**src/rtl/b_dly_cal_ctrl.sv**
```systemverilog
// Successive-approximation calibration controller for the b_dly_f64c8 delay line.
// Binary-searches a 9-bit delay code against a phase detector using majority voting per trial bit.
module b_dly_cal_ctrl #(
  parameter int SETTLE_CYC = 16,
  parameter int NSAMP      = 8
) (
  input  logic       i_clk,
  input  logic       i_rstn,
  input  logic       i_start,
  input  logic       i_abort,
  input  logic       i_pd,
  input  logic       i_man_en,
  input  logic [8:0] i_man_sel,
  output logic [8:0] o_dly_sel,
  output logic       o_busy,
  output logic       o_done,
  output logic       o_sat
);

  typedef enum logic [2:0] {
    S_IDLE   = 3'd0,
    S_SETTLE = 3'd1,
    S_SAMPLE = 3'd2,
    S_DECIDE = 3'd3,
    S_DONE   = 3'd4
  } state_t;

  localparam logic [7:0] SETTLE_LAST = 8'(SETTLE_CYC - 1);
  localparam logic [7:0] SAMP_LAST   = 8'(NSAMP - 1);
  localparam logic [7:0] HALF        = 8'(NSAMP / 2);

  state_t     state_q, state_d;
  logic [8:0] result_q, result_d;
  logic [3:0] k_q, k_d;
  logic [7:0] settle_cnt_q, settle_cnt_d;
  logic [7:0] samp_cnt_q, samp_cnt_d;
  logic [7:0] ones_q, ones_d;
  logic [8:0] lk_sel_q, lk_sel_d;
  logic [8:0] dly_q, dly_d;
  logic       busy_q, busy_d;
  logic       done_q, done_d;
  logic       sat_q, sat_d;

  logic [8:0] idle_sel_s;
  logic [8:0] trial_s;
  logic [8:0] decided_s;
  logic       abort_s;

  assign idle_sel_s = i_man_en ? i_man_sel : lk_sel_q;
  assign trial_s    = result_q | (9'd1 << k_q);
  // Majority of "late" votes means the trial code overshoots, so bit k is dropped.
  assign decided_s  = (ones_q > HALF) ? (trial_s & ~(9'd1 << k_q)) : trial_s;
  assign abort_s    = i_abort && (state_q != S_IDLE);

  // State register
  always_ff @(posedge i_clk or negedge i_rstn) begin
    if (!i_rstn) begin
      state_q <= S_IDLE;
    end else begin
      state_q <= state_d;
    end
  end

  // Next-state logic; abort overrides every in-flight transition
  always_comb begin
    state_d = state_q;
    if (abort_s) begin
      state_d = S_IDLE;
    end else begin
      case (state_q)
        S_IDLE:   state_d = i_start ? S_SETTLE : S_IDLE;
        S_SETTLE: state_d = (settle_cnt_q == SETTLE_LAST) ? S_SAMPLE : S_SETTLE;
        S_SAMPLE: state_d = (samp_cnt_q == SAMP_LAST) ? S_DECIDE : S_SAMPLE;
        S_DECIDE: state_d = (k_q == 4'd0) ? S_DONE : S_SETTLE;
        S_DONE:   state_d = S_IDLE;
        default:  state_d = S_IDLE;
      endcase
    end
  end

  // Datapath and registered-output next values
  always_comb begin
    result_d     = result_q;
    k_d          = k_q;
    settle_cnt_d = settle_cnt_q;
    samp_cnt_d   = samp_cnt_q;
    ones_d       = ones_q;
    lk_sel_d     = lk_sel_q;
    dly_d        = dly_q;
    sat_d        = sat_q;
    done_d       = 1'b0;
    busy_d       = (state_d != S_IDLE);
    if (abort_s) begin
      settle_cnt_d = 8'd0;
      samp_cnt_d   = 8'd0;
      ones_d       = 8'd0;
      dly_d        = idle_sel_s;
    end else begin
      case (state_q)
        S_IDLE: begin
          if (i_start) begin
            result_d     = 9'd0;
            k_d          = 4'd8;
            settle_cnt_d = 8'd0;
            samp_cnt_d   = 8'd0;
            ones_d       = 8'd0;
            dly_d        = 9'd256;
          end else begin
            dly_d = idle_sel_s;
          end
        end
        S_SETTLE: begin
          if (state_d == S_SAMPLE) begin
            settle_cnt_d = 8'd0;
          end else begin
            settle_cnt_d = settle_cnt_q + 8'd1;
          end
        end
        S_SAMPLE: begin
          ones_d = ones_q + {7'd0, i_pd};
          if (state_d == S_DECIDE) begin
            samp_cnt_d = 8'd0;
          end else begin
            samp_cnt_d = samp_cnt_q + 8'd1;
          end
        end
        S_DECIDE: begin
          result_d     = decided_s;
          settle_cnt_d = 8'd0;
          samp_cnt_d   = 8'd0;
          ones_d       = 8'd0;
          if (k_q != 4'd0) begin
            k_d   = k_q - 4'd1;
            dly_d = decided_s | (9'd1 << (k_q - 4'd1));
          end else begin
            done_d   = 1'b1;
            lk_sel_d = decided_s;
            sat_d    = (decided_s == 9'd0) || (decided_s == 9'd511);
            dly_d    = decided_s;
          end
        end
        S_DONE:  dly_d = idle_sel_s;
        default: dly_d = idle_sel_s;
      endcase
    end
  end

  // Datapath and output registers
  always_ff @(posedge i_clk or negedge i_rstn) begin
    if (!i_rstn) begin
      result_q     <= 9'd0;
      k_q          <= 4'd8;
      settle_cnt_q <= 8'd0;
      samp_cnt_q   <= 8'd0;
      ones_q       <= 8'd0;
      lk_sel_q     <= 9'd0;
      dly_q        <= 9'd0;
      busy_q       <= 1'b0;
      done_q       <= 1'b0;
      sat_q        <= 1'b0;
    end else begin
      result_q     <= result_d;
      k_q          <= k_d;
      settle_cnt_q <= settle_cnt_d;
      samp_cnt_q   <= samp_cnt_d;
      ones_q       <= ones_d;
      lk_sel_q     <= lk_sel_d;
      dly_q        <= dly_d;
      busy_q       <= busy_d;
      done_q       <= done_d;
      sat_q        <= sat_d;
    end
  end

  assign o_dly_sel = dly_q;
  assign o_busy    = busy_q;
  assign o_done    = done_q;
  assign o_sat     = sat_q;

endmodule

```
**config.mk**
```make
export PLATFORM = ihp-sg13g2
export DESIGN_NAME = b_dly_cal_ctrl
export DESIGN_NICKNAME = d
export VERILOG_FILES = /design/src/rtl/b_dly_cal_ctrl.sv
export SDC_FILE = /design/constraint.sdc
export NUM_CORES = 1
export LEC_CHECK = 0
export ABC_AREA = 1
export BUFFER_PORTS_ARGS = -buffer_cell sg13g2_buf_2
export CORE_ASPECT_RATIO = 0.75
export CORE_MARGIN = 20
export CORE_UTILIZATION = 60
export DETAILED_ROUTE_END_ITERATION = 7
export GPL_TIMING_DRIVEN = 1
export PLACE_DENSITY = 0.82
export SLEW_MARGIN = 30
export SYNTH_ARGS = -nofsm -noshare
export SYNTH_HDL_FRONTEND = slang
export SYNTH_SLANG_ARGS = --single-unit
```
**constraint.sdc**
```tcl
create_clock -name i_clk -period 2.87 [get_ports i_clk]
set_input_delay 0.287 -clock i_clk [delete_from_list [all_inputs] [get_ports i_clk]]
set_output_delay 0.287 -clock i_clk [all_outputs]
set_load 0.01 [all_outputs]
```
==> results of run 1 <==
==> flip-flops by register name, indices dropped and copies added, names as in the netlist <==
name	flops
lk_sel_q	9
o_dly_sel	9
result_q	9
ones_q	8
samp_cnt_q	8
settle_cnt_q	8
k_q	4
state_q	2
o_busy	1
o_done	1
o_sat	1
==> synth_stat cells <==
master     n  area share, %
nor4_1     3           0.56
inv_2      4           0.50
nor2b_2    3           0.66
nand2b_1   6           0.94
nand3b_1   3           0.66
inv_4      2           0.38
nand2b_2   2           0.50
inv_1     47            4.4
a21oi_2    2           0.50
xnor2_1    4            1.0
o21ai_1   41            6.4
nor2_1    44            5.5
nand2_2    8            1.5
buf_2      3           0.47
nand4_1    1           0.19
buf_1      2           0.25
a21oi_1   35            5.5
nand3_1   17            2.7
dfrbpq_1  60             51
nor3_1    12            1.9
nand2_1   51            6.4
and3_1     1           0.22
and2_1     1           0.16
mux2_1     8            2.5
a22oi_1    8            1.5
nor2b_1    3           0.47
or2_1      1           0.16
xor2_1     2           0.50
nor3_2     5            1.4
nor2_2     9            1.7
==> final cells by class <==
cell class,count,area (um^2)
Sequential cell,60,2940
Fill cell,425,2440
Clock inverter,4,21.8
Multi-Input combinational cell,270,2520
Inverter,53,307
Clock buffer,17,392
Timing Repair Buffer,45,374
==> layer usage <==
layer   wire length (um)  global-route usage, %  vias to the layer above
Metal1                 -                      -                     1442
Metal2              5340                   19.2                     1248
Metal3              4930                   13.0                       83
Metal4               391                      0                        2
Metal5                14                      0                        -
==> layout by cell type (no fill, tap or decap), types with 6 or more instances in the layout <==
cell	count
a21oi_1	35
a22oi_1	8
buf_1	19
buf_2	26
buf_8	16
dfrbpq_1	60
inv_1	51
mux2_1	8
nand2_1	51
nand2_2	8
nand2b_1	6
nand3_1	17
nor2_1	44
nor2_2	9
nor3_1	12
o21ai_1	41
==> worst paths after layout <==
path / startpoint / endpoint / slack [ns] / depth (start not counted)
setup / recovery: k_q[3] / lk_sel_q[7] / 1.43 / 8
hold / removal: i_abort / o_done / 0.18 / 2
setup reg to reg: k_q[3] / lk_sel_q[7] / 1.43 / 8
hold reg to reg: samp_cnt_q[4] / samp_cnt_q[4] / 0.29 / 2
max in group asynchronous: i_rstn / samp_cnt_q[5] / 1.88 / 4
min in group asynchronous: i_rstn / result_q[7] / 0.20 / 1
==> power breakdown <==
part | switching, mW | total [mW] | internal [mW]
combinational | 0.262 | 0.402 | 0.140
clock | 0.239 | 0.662 | 0.423
sequential | 0.0388 | 1.29 | 1.25
total | 0.540 | 2.36 | 1.82
==> kinds of logic (layout without fill, tap and decap cells) <==
kind of cell | after synthesis | count (layout) | synth area share (%)
simple gates | 170 | 170 | 25.5
compound gates | 86 | 86 | 13.9
flops | 60 | 60 | 50.6
buf+inv | 58 | 119 | 6.00
mux | 8 | 8 | 2.50
xor+xnor | 6 | 6 | 1.50
==> through the flow <==
step | worst slack [ns] | util [%] | std cells | hold WS (ns)
after floorplan | 1.76 | - | 388 | 0.264
after global placement | 1.53 | 68.3 | 428 | 0.280
after detailed placement | 1.43 | 68.3 | 428 | 0.283
after CTS | 1.47 | 72.9 | 449 | 0.163
after global routing | 1.32 | 72.9 | 449 | 0.168
final | 1.43 | 72.9 | 449 | 0.176
==> impl_metrics.env, run 1 <==
export IMPL_root_buffer="buf_4"
export IMPL_worst_setup_hold_path_clk_slew_ns=0.03
export IMPL_floorplan_core_area_mm2=0.00899
export IMPL_timing_critical_path_slowest_stage_cell="dfrbpq_1"
export IMPL_syn_cell_area_mm2=0.00581
export IMPL_cts_inserted_buffers=17
export IMPL_post_cts_repair_setup_buffers=0
export IMPL_ys_seq_elements=60
export IMPL_route_detailed_wl_per_inst_um=23.8
export IMPL_grt_total_usage_pct=7.88
export IMPL_place_gp_congestion=0.481
export IMPL_timing_critical_path_slowest_cell_delay_ns=0.24
export IMPL_syn_avg_cell_area_um2=15.0
export IMPL_postSynthCellCount=388
export IMPL_cp_start_kind="flop"
export IMPL_yosysWarningCount=1
export IMPL_tritoncts="done"
export IMPL_num_tap_cells=0
export IMPL_detailroute_via_count=2775
export IMPL_outcome="finished with violations"
export IMPL_row_count=21
export IMPL_synth_cell_types=30
export IMPL_power_leakage_nw=188
export IMPL_timing_final_max_slew_violations=0
export IMPL_share_of_the_clock_period_used_by_the_worst_path_after_layout_pct=50.0
export IMPL_sum_of_negative_setup_slack_ns=0
export IMPL_powerDensity_mw_per_mm2=360
export IMPL_antenna_diodes=0
export IMPL_syn_to_final_growth_pct=12.8
export IMPL_timing_hold_violations_final=0
export IMPL_postRouteWirelength_um=10700
export IMPL_dr_first_iter_drc_count=122
export IMPL_clock_skew_final_ns=0.00523
export IMPL_clkSinkCount=60
export IMPL_dpl_instance_area_mm2=0.00614
export IMPL_finalSetupViolations=0
export IMPL_design_final_nets=462
export IMPL_die_area_mm2=0.0192
export IMPL_data_required_time_at_the_worst_endpoint_ns=3.07
export IMPL_drtAntennaViolNets=0
export IMPL_hold_class="in2reg"
export IMPL_timing_max_slew_rel_slack_pct=85.0
export IMPL_drv_fanout=1
export IMPL_critical_path_top_delay_family="simple AND/OR/NAND/NOR gates"
export IMPL_tightest_slew_ns=0.376
export IMPL_insertion_delay_ns=0.33
export IMPL_starting_density_of_the_core_pct=64.6
export IMPL_timing_max_cap_violations=0
export IMPL_grt_pass1_vias=2757
export IMPL_violated_checks="fanout limit"
export IMPL_cp_cell_sequence="nand2_2 > nor2_1 > nand2_1 > nor2_2 > buf_1 > buf_1 > nor2_1 > a21oi_1"
export IMPL_grt_overflow=0
export IMPL_chipWidth_um=154
export IMPL_hpwl_um=8350
export IMPL_peakVddDrop_mv=3.88
export IMPL_h_tree_depth=4
export IMPL_post_route_cells_drive_above_1_share_pct=17.4
export IMPL_die_y_um=125
export IMPL_min_period_ns=1.44
export IMPL_largest_net_degree_at_the_start_of_global_routing=17
export IMPL_grt_setup_unrepaired="false"
export IMPL_final_design_area_no_fill_mm2=0.00655
export IMPL_timing_setup_critical_path_class="reg2reg"
export IMPL_critical_path_n_buffers_inverters=2
export IMPL_cts_hold_fix_buffers=0
export IMPL_maxClockFrequency_mhz=697
export IMPL_remaining_drc_errors=0
export IMPL_vias_per_cell=6.18
export IMPL_drt_pass1_iterations=4
export IMPL_io_pin_count=27
export IMPL_number_of_antenna_violations_at_the_first_check_in_global_routing=0
export IMPL_wire_length_of_the_first_global_routing_pass_um=17100
export IMPL_p_total_mw=2.36
export IMPL_port_buffers=26
export IMPL_worst_endpoint_arrival_ns=1.64
export IMPL_cp_endpoint_kind="flop"
export IMPL_max_clock_path_buffers=2
export IMPL_cts_resized=0
export IMPL_timing_critical_path_fanout_max=8
export IMPL_yosysSeqAreaShare_pct=50.6
export IMPL_mappedNetlistNets=403
No activity file was read; power rests on OpenSTA's default activity.
==> run 2: changes to the inputs <==
--- a/config.mk
+++ b/config.mk
@@ -9,10 +9,10 @@
 export BUFFER_PORTS_ARGS = -buffer_cell sg13g2_buf_2
 export CORE_ASPECT_RATIO = 0.75
 export CORE_MARGIN = 20
-export CORE_UTILIZATION = 60
+export CORE_UTILIZATION = 54
 export DETAILED_ROUTE_END_ITERATION = 7
 export GPL_TIMING_DRIVEN = 1
-export PLACE_DENSITY = 0.82
+export PLACE_DENSITY = 0.78
 export SLEW_MARGIN = 30
 export SYNTH_ARGS = -nofsm -noshare
 export SYNTH_HDL_FRONTEND = slang
==> constraint.sdc (replaced) <==
create_clock -name i_clk -period 1.3 [get_ports i_clk]
set_input_delay 0.13 -clock i_clk [delete_from_list [all_inputs] [get_ports i_clk]]
set_output_delay 0.13 -clock i_clk [all_outputs]
set_load 0.01 [all_outputs]
==> impl_metrics.env, run 2 (synthesis gave the netlist of run 1 again) <==
export IMPL_worst_endpoint_arrival_ns=1.44
export IMPL_drv_fanout=1
export IMPL_finalWorstSetupSlack_ns=0.0761
export IMPL_fin_worst_hold_slack_ns=0.0757
export IMPL_starting_density_of_the_core_pct=55.9
export IMPL_design_final_nets=492
export IMPL_grt_total_usage_pct=7.42
export IMPL_number_of_antenna_violations_at_the_first_check_in_global_routing=0
export IMPL_place_gp_congestion=0.463
export IMPL_syn_to_final_growth_pct=18.5
export IMPL_largest_net_degree_at_the_start_of_global_routing=17
export IMPL_most_frequent_cells_in_the_layout="55 x dfrbpq_1, 49 x inv_1, 47 x nand2_1, 41 x o21ai_1, 40 x nor2_1"
export IMPL_finish_cell_count_without_fillers=479
export IMPL_postRouteWirelength_um=11100
export IMPL_critical_path_n_buffers_inverters=2
export IMPL_timing_critical_path_fanout_max=5
export IMPL_cp_endpoint_kind="flop"
export IMPL_timing_critical_path_slowest_cell_delay_ns=0.19
export IMPL_detailroute_via_count=2892
export IMPL_cp_cell_sequence="o21ai_1 > buf_2 > buf_1 > nand3_1 > nand2_1 > nand2_1 > nor2_1 > nand3_1 > nand2_1 > nor2b_1 > nor2b_2"
export IMPL_remaining_drc_errors=0
export IMPL_violated_checks="fanout limit"
export IMPL_antenna_diodes=0
export IMPL_dr_first_iter_drc_count=209
export IMPL_grt_setup_unrepaired="true"
export IMPL_post_route_cells_drive_above_1_share_pct=22.3
export IMPL_timing_max_slew_rel_slack_pct=90.0
export IMPL_timing_max_cap_violations=0
export IMPL_global_route_peak_usage_layer="Metal2"
export IMPL_clock_skew_final_ns=0.00632
export IMPL_die_y_um=130
export IMPL_finalSetupViolations=0
export IMPL_die_area_mm2=0.0207
export IMPL_row_count=23
export IMPL_h_tree_depth=4
export IMPL_io_pin_count=27
export IMPL_timing_setup_critical_path_class="reg2reg"
export IMPL_timing_critical_path_slowest_stage_cell="dfrbpq_1"
export IMPL_hold_class="in2reg"
export IMPL_maxClockFrequency_mhz=817
export IMPL_root_buffer="buf_4"
export IMPL_powerDensity_mw_per_mm2=767
export IMPL_timing_hold_violations_final=0
export IMPL_grt_pass1_vias=2897
export IMPL_drtAntennaViolNets=0
export IMPL_clkSinkCount=60
export IMPL_peakVddDrop_mv=11.0
export IMPL_grt_use_metal3_pct=12.3
export IMPL_port_buffers=26
export IMPL_cp_start_kind="flop"
export IMPL_route_detailed_wl_per_inst_um=23.3
export IMPL_layout_cells_most_common="dfrbpq_1"
export IMPL_grt_overflow=0
export IMPL_outcome="finished with violations"
export IMPL_max_clock_path_buffers=2
export IMPL_tritoncts="done"
export IMPL_worst_setup_hold_path_clk_slew_ns=0.03
export IMPL_chipWidth_um=160
export IMPL_tightest_slew_ns=0.251
export IMPL_drt_pass1_iterations=4
export IMPL_timing_final_max_slew_violations=0
export IMPL_critical_path_most_common_cell="nand2_1"
export IMPL_power_leakage_nw=261
export IMPL_globalRoutemetal2Util_pct=18.0
export IMPL_hpwl_um=8690
export IMPL_critical_path_top_delay_family="simple AND/OR/NAND/NOR gates"
export IMPL_post_place_cells=448
export IMPL_wire_length_of_the_first_global_routing_pass_um=17700
export IMPL_num_tap_cells=0
export IMPL_detailedPlace_worstSlack_ns=0.0285
export IMPL_share_of_the_clock_period_used_by_the_worst_path_after_layout_pct=94.1
export IMPL_min_period_ns=1.22
export IMPL_vias_per_cell=6.04
export IMPL_cts_inserted_buffers=17
export IMPL_grtUsagemetal4_pct=0
export IMPL_data_required_time_at_the_worst_endpoint_ns=1.52
export IMPL_floorplan_core_area_mm2=0.0104
export IMPL_insertion_delay_ns=0.34
run 2: path summary, 6_finish.rpt:
check | slack [ns] | depth (start not counted) | from | to
max reg2reg | 0.08 | 11 | ones_q[0] | o_sat
min reg2reg | 0.29 | 2 | o_dly_sel[8] | o_dly_sel[8]
min in group asynchronous | 0.33 | 2 | i_rstn | result_q[4]
min | 0.08 | 4 | i_pd | ones_q[0]
max | 0.08 | 11 | ones_q[0] | o_sat
max in group asynchronous | 0.45 | 4 | i_rstn | samp_cnt_q[6]
run 2: stage by stage:
| stage | total power [mW] | utilization, % | cell area [um^2] | TNS [ns] |
|---|---|---|---|---|
| 2_1_floorplan | 3.42 | - | 5810 | 0 |
| 3_3_place_gp | 3.76 | 60.7 | 6310 | 0 |
| 3_5_place_dp | 3.80 | 60.7 | 6310 | 0 |
| 4_1_cts | 5.26 | 64.8 | 6740 | 0 |
| 5_1_grt | 5.49 | 66.2 | 6880 | -0.100 |
| 6_report | 5.28 | 66.2 | 6880 | 0 |
run 2: layer usage:
metal   wire (um)  part of all wire [%]
Metal2       5700                    51
Metal3       5030                    45
Metal4        388                   3.5
Metal5         31                  0.28
run 2: layout make-up:
class	instances	area [um^2]
Timing Repair Buffer	75	635
Sequential cell	60	2950
Clock buffer	17	392
Multi-Input combinational cell	270	2570
Inverter	53	310
Fill cell	510	3510
Clock inverter	4	21.8
run 2: report_power, final:
group | internal, mW | switching [mW]
clock | 0.935 | 0.521
combinational | 0.368 | 0.592
sequential | 2.78 | 0.0872
total | 4.08 | 1.20
run 2: worst reg2reg max path: stages (launching register included):
cell and delay (ns):
dfrbpq_1 0.19, o21ai_1 0.10, buf_2 0.12, buf_1 0.09, nand3_1 0.10, nand2_1 0.12
nand2_1 0.07, nor2_1 0.07, nand3_1 0.09, nand2_1 0.05, nor2b_1 0.04, nor2b_2 0.05
run 2: timing repair:
| item | 4_1_cts | 5_1_grt |
|---|---|---|
| setup buffers | 0 | 9 |
| setup endpoints to repair | 0 | 22 |
| endpoints found under the hold margin | 1 | 0 |
| gates resized for setup | 0 | 21 |
| hold buffers | 1 | 0 |
==> run 3: changes to the inputs <==
--- a/config.mk
+++ b/config.mk
@@ -7,12 +7,14 @@
 export LEC_CHECK = 0
 export ABC_AREA = 1
 export BUFFER_PORTS_ARGS = -buffer_cell sg13g2_buf_2
+export CELL_PAD_IN_SITES_DETAIL_PLACEMENT = 1
+export CELL_PAD_IN_SITES_GLOBAL_PLACEMENT = 1
 export CORE_ASPECT_RATIO = 0.75
 export CORE_MARGIN = 20
-export CORE_UTILIZATION = 54
+export CORE_UTILIZATION = 42
 export DETAILED_ROUTE_END_ITERATION = 7
 export GPL_TIMING_DRIVEN = 1
-export PLACE_DENSITY = 0.78
+export PLACE_DENSITY_LB_ADDON = 0.1
 export SLEW_MARGIN = 30
 export SYNTH_ARGS = -nofsm -noshare
 export SYNTH_HDL_FRONTEND = slang
==> impl_metrics.env, run 3 (synthesis gave the netlist of run 1 again) <==
export IMPL_outcome="finished with violations"
export IMPL_violated_checks="fanout limit"
export IMPL_timing_max_cap_violations=0
export IMPL_vias_per_cell=5.89
export IMPL_timing_critical_path_slowest_stage_cell="dfrbpq_1"
export IMPL_post_route_util_pct=53.0
export IMPL_syn_to_final_growth_pct=21.5
export IMPL_power_frac_seq_pct=53.0
export IMPL_remaining_drc_errors=0
export IMPL_drt_pass1_iterations=4
export IMPL_grt_pass1_vias=3134
export IMPL_powerDensity_mw_per_mm2=768
export IMPL_row_count=26
export IMPL_share_of_the_clock_period_used_by_the_worst_path_after_layout_pct=96.9
export IMPL_timing_max_slew_rel_slack_pct=90.7
export IMPL_port_buffers=26
export IMPL_share_clk_of_total_power_pct=27.2
export IMPL_chipWidth_um=176
export IMPL_power_leakage_nw=377
export IMPL_cp_endpoint_kind="flop"
export IMPL_cp_start_kind="flop"
export IMPL_min_period_ns=1.26
export IMPL_route_detailed_wl_per_inst_um=25.2
export IMPL_dpl_instance_area_mm2=0.00636
export IMPL_cp_cell_sequence="inv_2 > buf_1 > nor3_2 > a21oi_2 > buf_1 > nor3_1 > nand3_1 > nor2b_1 > nor2b_2"
export IMPL_cts_inserted_buffers=17
export IMPL_hpwl_um=9500
export IMPL_postRouteWirelength_um=12500
export IMPL_detailedPlace_worstSlack_ns=-0.0323
export IMPL_design_final_nets=507
export IMPL_tritoncts="done"
export IMPL_clock_skew_final_ns=0.00446
export IMPL_switching_part_of_the_total_pct=23.6
export IMPL_grt_total_usage_pct=6.88
export IMPL_r2r_cells=9
export IMPL_timing_critical_path_fanout_max=5
export IMPL_tightest_slew_ns=0.232
export IMPL_place_gp_congestion=0.473
export IMPL_root_buffer="buf_4"
export IMPL_critical_path_most_common_cell="buf_1"
export IMPL_antenna_diodes=0
export IMPL_detailroute_via_count=2911
export IMPL_worst_endpoint_arrival_ns=1.48
export IMPL_drtAntennaViolNets=0
export IMPL_finalSetupViolations=0
export IMPL_grt_overflow=0
export IMPL_hold_class="in2async"
export IMPL_max_clock_path_buffers=2
export IMPL_drv_fanout=1
export IMPL_maxClockFrequency_mhz=794
export IMPL_largest_net_degree_at_the_start_of_global_routing=17
export IMPL_num_tap_cells=0
export IMPL_die_y_um=142
export IMPL_number_of_antenna_violations_at_the_first_check_in_global_routing=0
export IMPL_clkSinkCount=60
export IMPL_power_internal_mw=4.14
export IMPL_timing_final_max_slew_violations=0
export IMPL_ff2ff_setup_slack_ns=0.04
export IMPL_power_frac_comb_pct=19.7
export IMPL_cts_hold_fix_buffers=0
export IMPL_insertion_delay_ns=0.33
export IMPL_die_area_mm2=0.0249
export IMPL_data_required_time_at_the_worst_endpoint_ns=1.52
export IMPL_wire_length_of_the_first_global_routing_pass_um=19200
export IMPL_floorplan_core_area_mm2=0.0133
export IMPL_final_design_area_no_fill_mm2=0.00705
export IMPL_starting_density_of_the_core_pct=43.6
export IMPL_io_pin_count=27
export IMPL_power_net_switching_mw=1.28
export IMPL_post_route_cells_drive_above_1_share_pct=23.9
export IMPL_dr_first_iter_drc_count=120
export IMPL_h_tree_depth=4
export IMPL_timing_hold_violations_final=0
export IMPL_grt_setup_unrepaired="true"
export IMPL_finalWorstSetupSlack_ns=0.0399
export IMPL_peakVddDrop_mv=8.98
export IMPL_worst_setup_hold_path_clk_slew_ns=0.03
export IMPL_most_frequent_cells_in_the_layout="53 x dfrbpq_1, 53 x buf_1, 48 x inv_1, 41 x o21ai_1, 40 x nand2_1"
export IMPL_fin_worst_hold_slack_ns=0.0571
export IMPL_timing_critical_path_slowest_cell_delay_ns=0.21
export IMPL_timing_setup_critical_path_class="reg2reg"
run 3: cell count changes in the layout (fill, tap and decap cells not counted), moves of 4 or more:
cell / previous run / this run
nand2_2: 12 / 19
nand2_1: 47 / 40
buf_1: 37 / 53
buf_2: 36 / 32
run 3: layout make-up:
type                            count  area (um^2)
Inverter                           53          312
Clock buffer                       17          392
Multi-Input combinational cell    270         2600
Clock inverter                      4         21.8
Sequential cell                    60         2950
Fill cell                         946         6250
Timing Repair Buffer               90          775
run 3: routing by layer:
metal | global-route usage, % | wire (um) | share of wire (%)
Metal2 | 15.5 | 6180 | 50
Metal3 | 12.4 | 6190 | 50
Metal4 | 0 | 96 | 0.77
Metal5 | 0 | 0 | 0
run 3: final timing paths:
kind / from / end
max in group asynchronous: i_rstn / samp_cnt_q[7]
worst max-delay path: k_q[0] / o_sat
worst min register to register: samp_cnt_q[4] / samp_cnt_q[4]
worst max register to register: k_q[0] / o_sat
min in group i_clk: i_pd / ones_q[0]
worst min-delay path: i_rstn / result_q[2]
run 3: timing repair:
item                       CTS  global route
setup buffers                0            22
cloned                       0             0
resized for setup            2            31
pin swaps                    1            11
setup endpoints to repair    3            46
run 3: critical path, delay by kind of cell, from the launching register on:
| kind | cells | cell delay [ns] |
|---|---|---|
| AND/OR/NAND/NOR | 5 | 0.54 |
| buffers and inverters | 3 | 0.27 |
| flip-flops | 1 | 0.21 |
| AO/OA/AOI/OAI | 1 | 0.12 |
run 3: power by group through the flow:
stage	Sequential (mW)	Combinational, mW	Clock (mW)
after floorplan	2.89	0.530	0
after global placement	2.88	0.971	0
after detailed placement	2.89	0.969	0
after CTS	2.86	0.981	1.51
after global routing	2.89	1.18	1.57
final	2.87	1.07	1.48
run 3: stage by stage:
stage               TNS (ns)  power, mW  cells
floorplan                  0       3.42    388
global placement    -0.00174       3.85    451
detailed placement   -0.0323       3.86    451
CTS                        0       5.36    472
global route         -0.0904       5.64    494
finish                     0       5.41    494
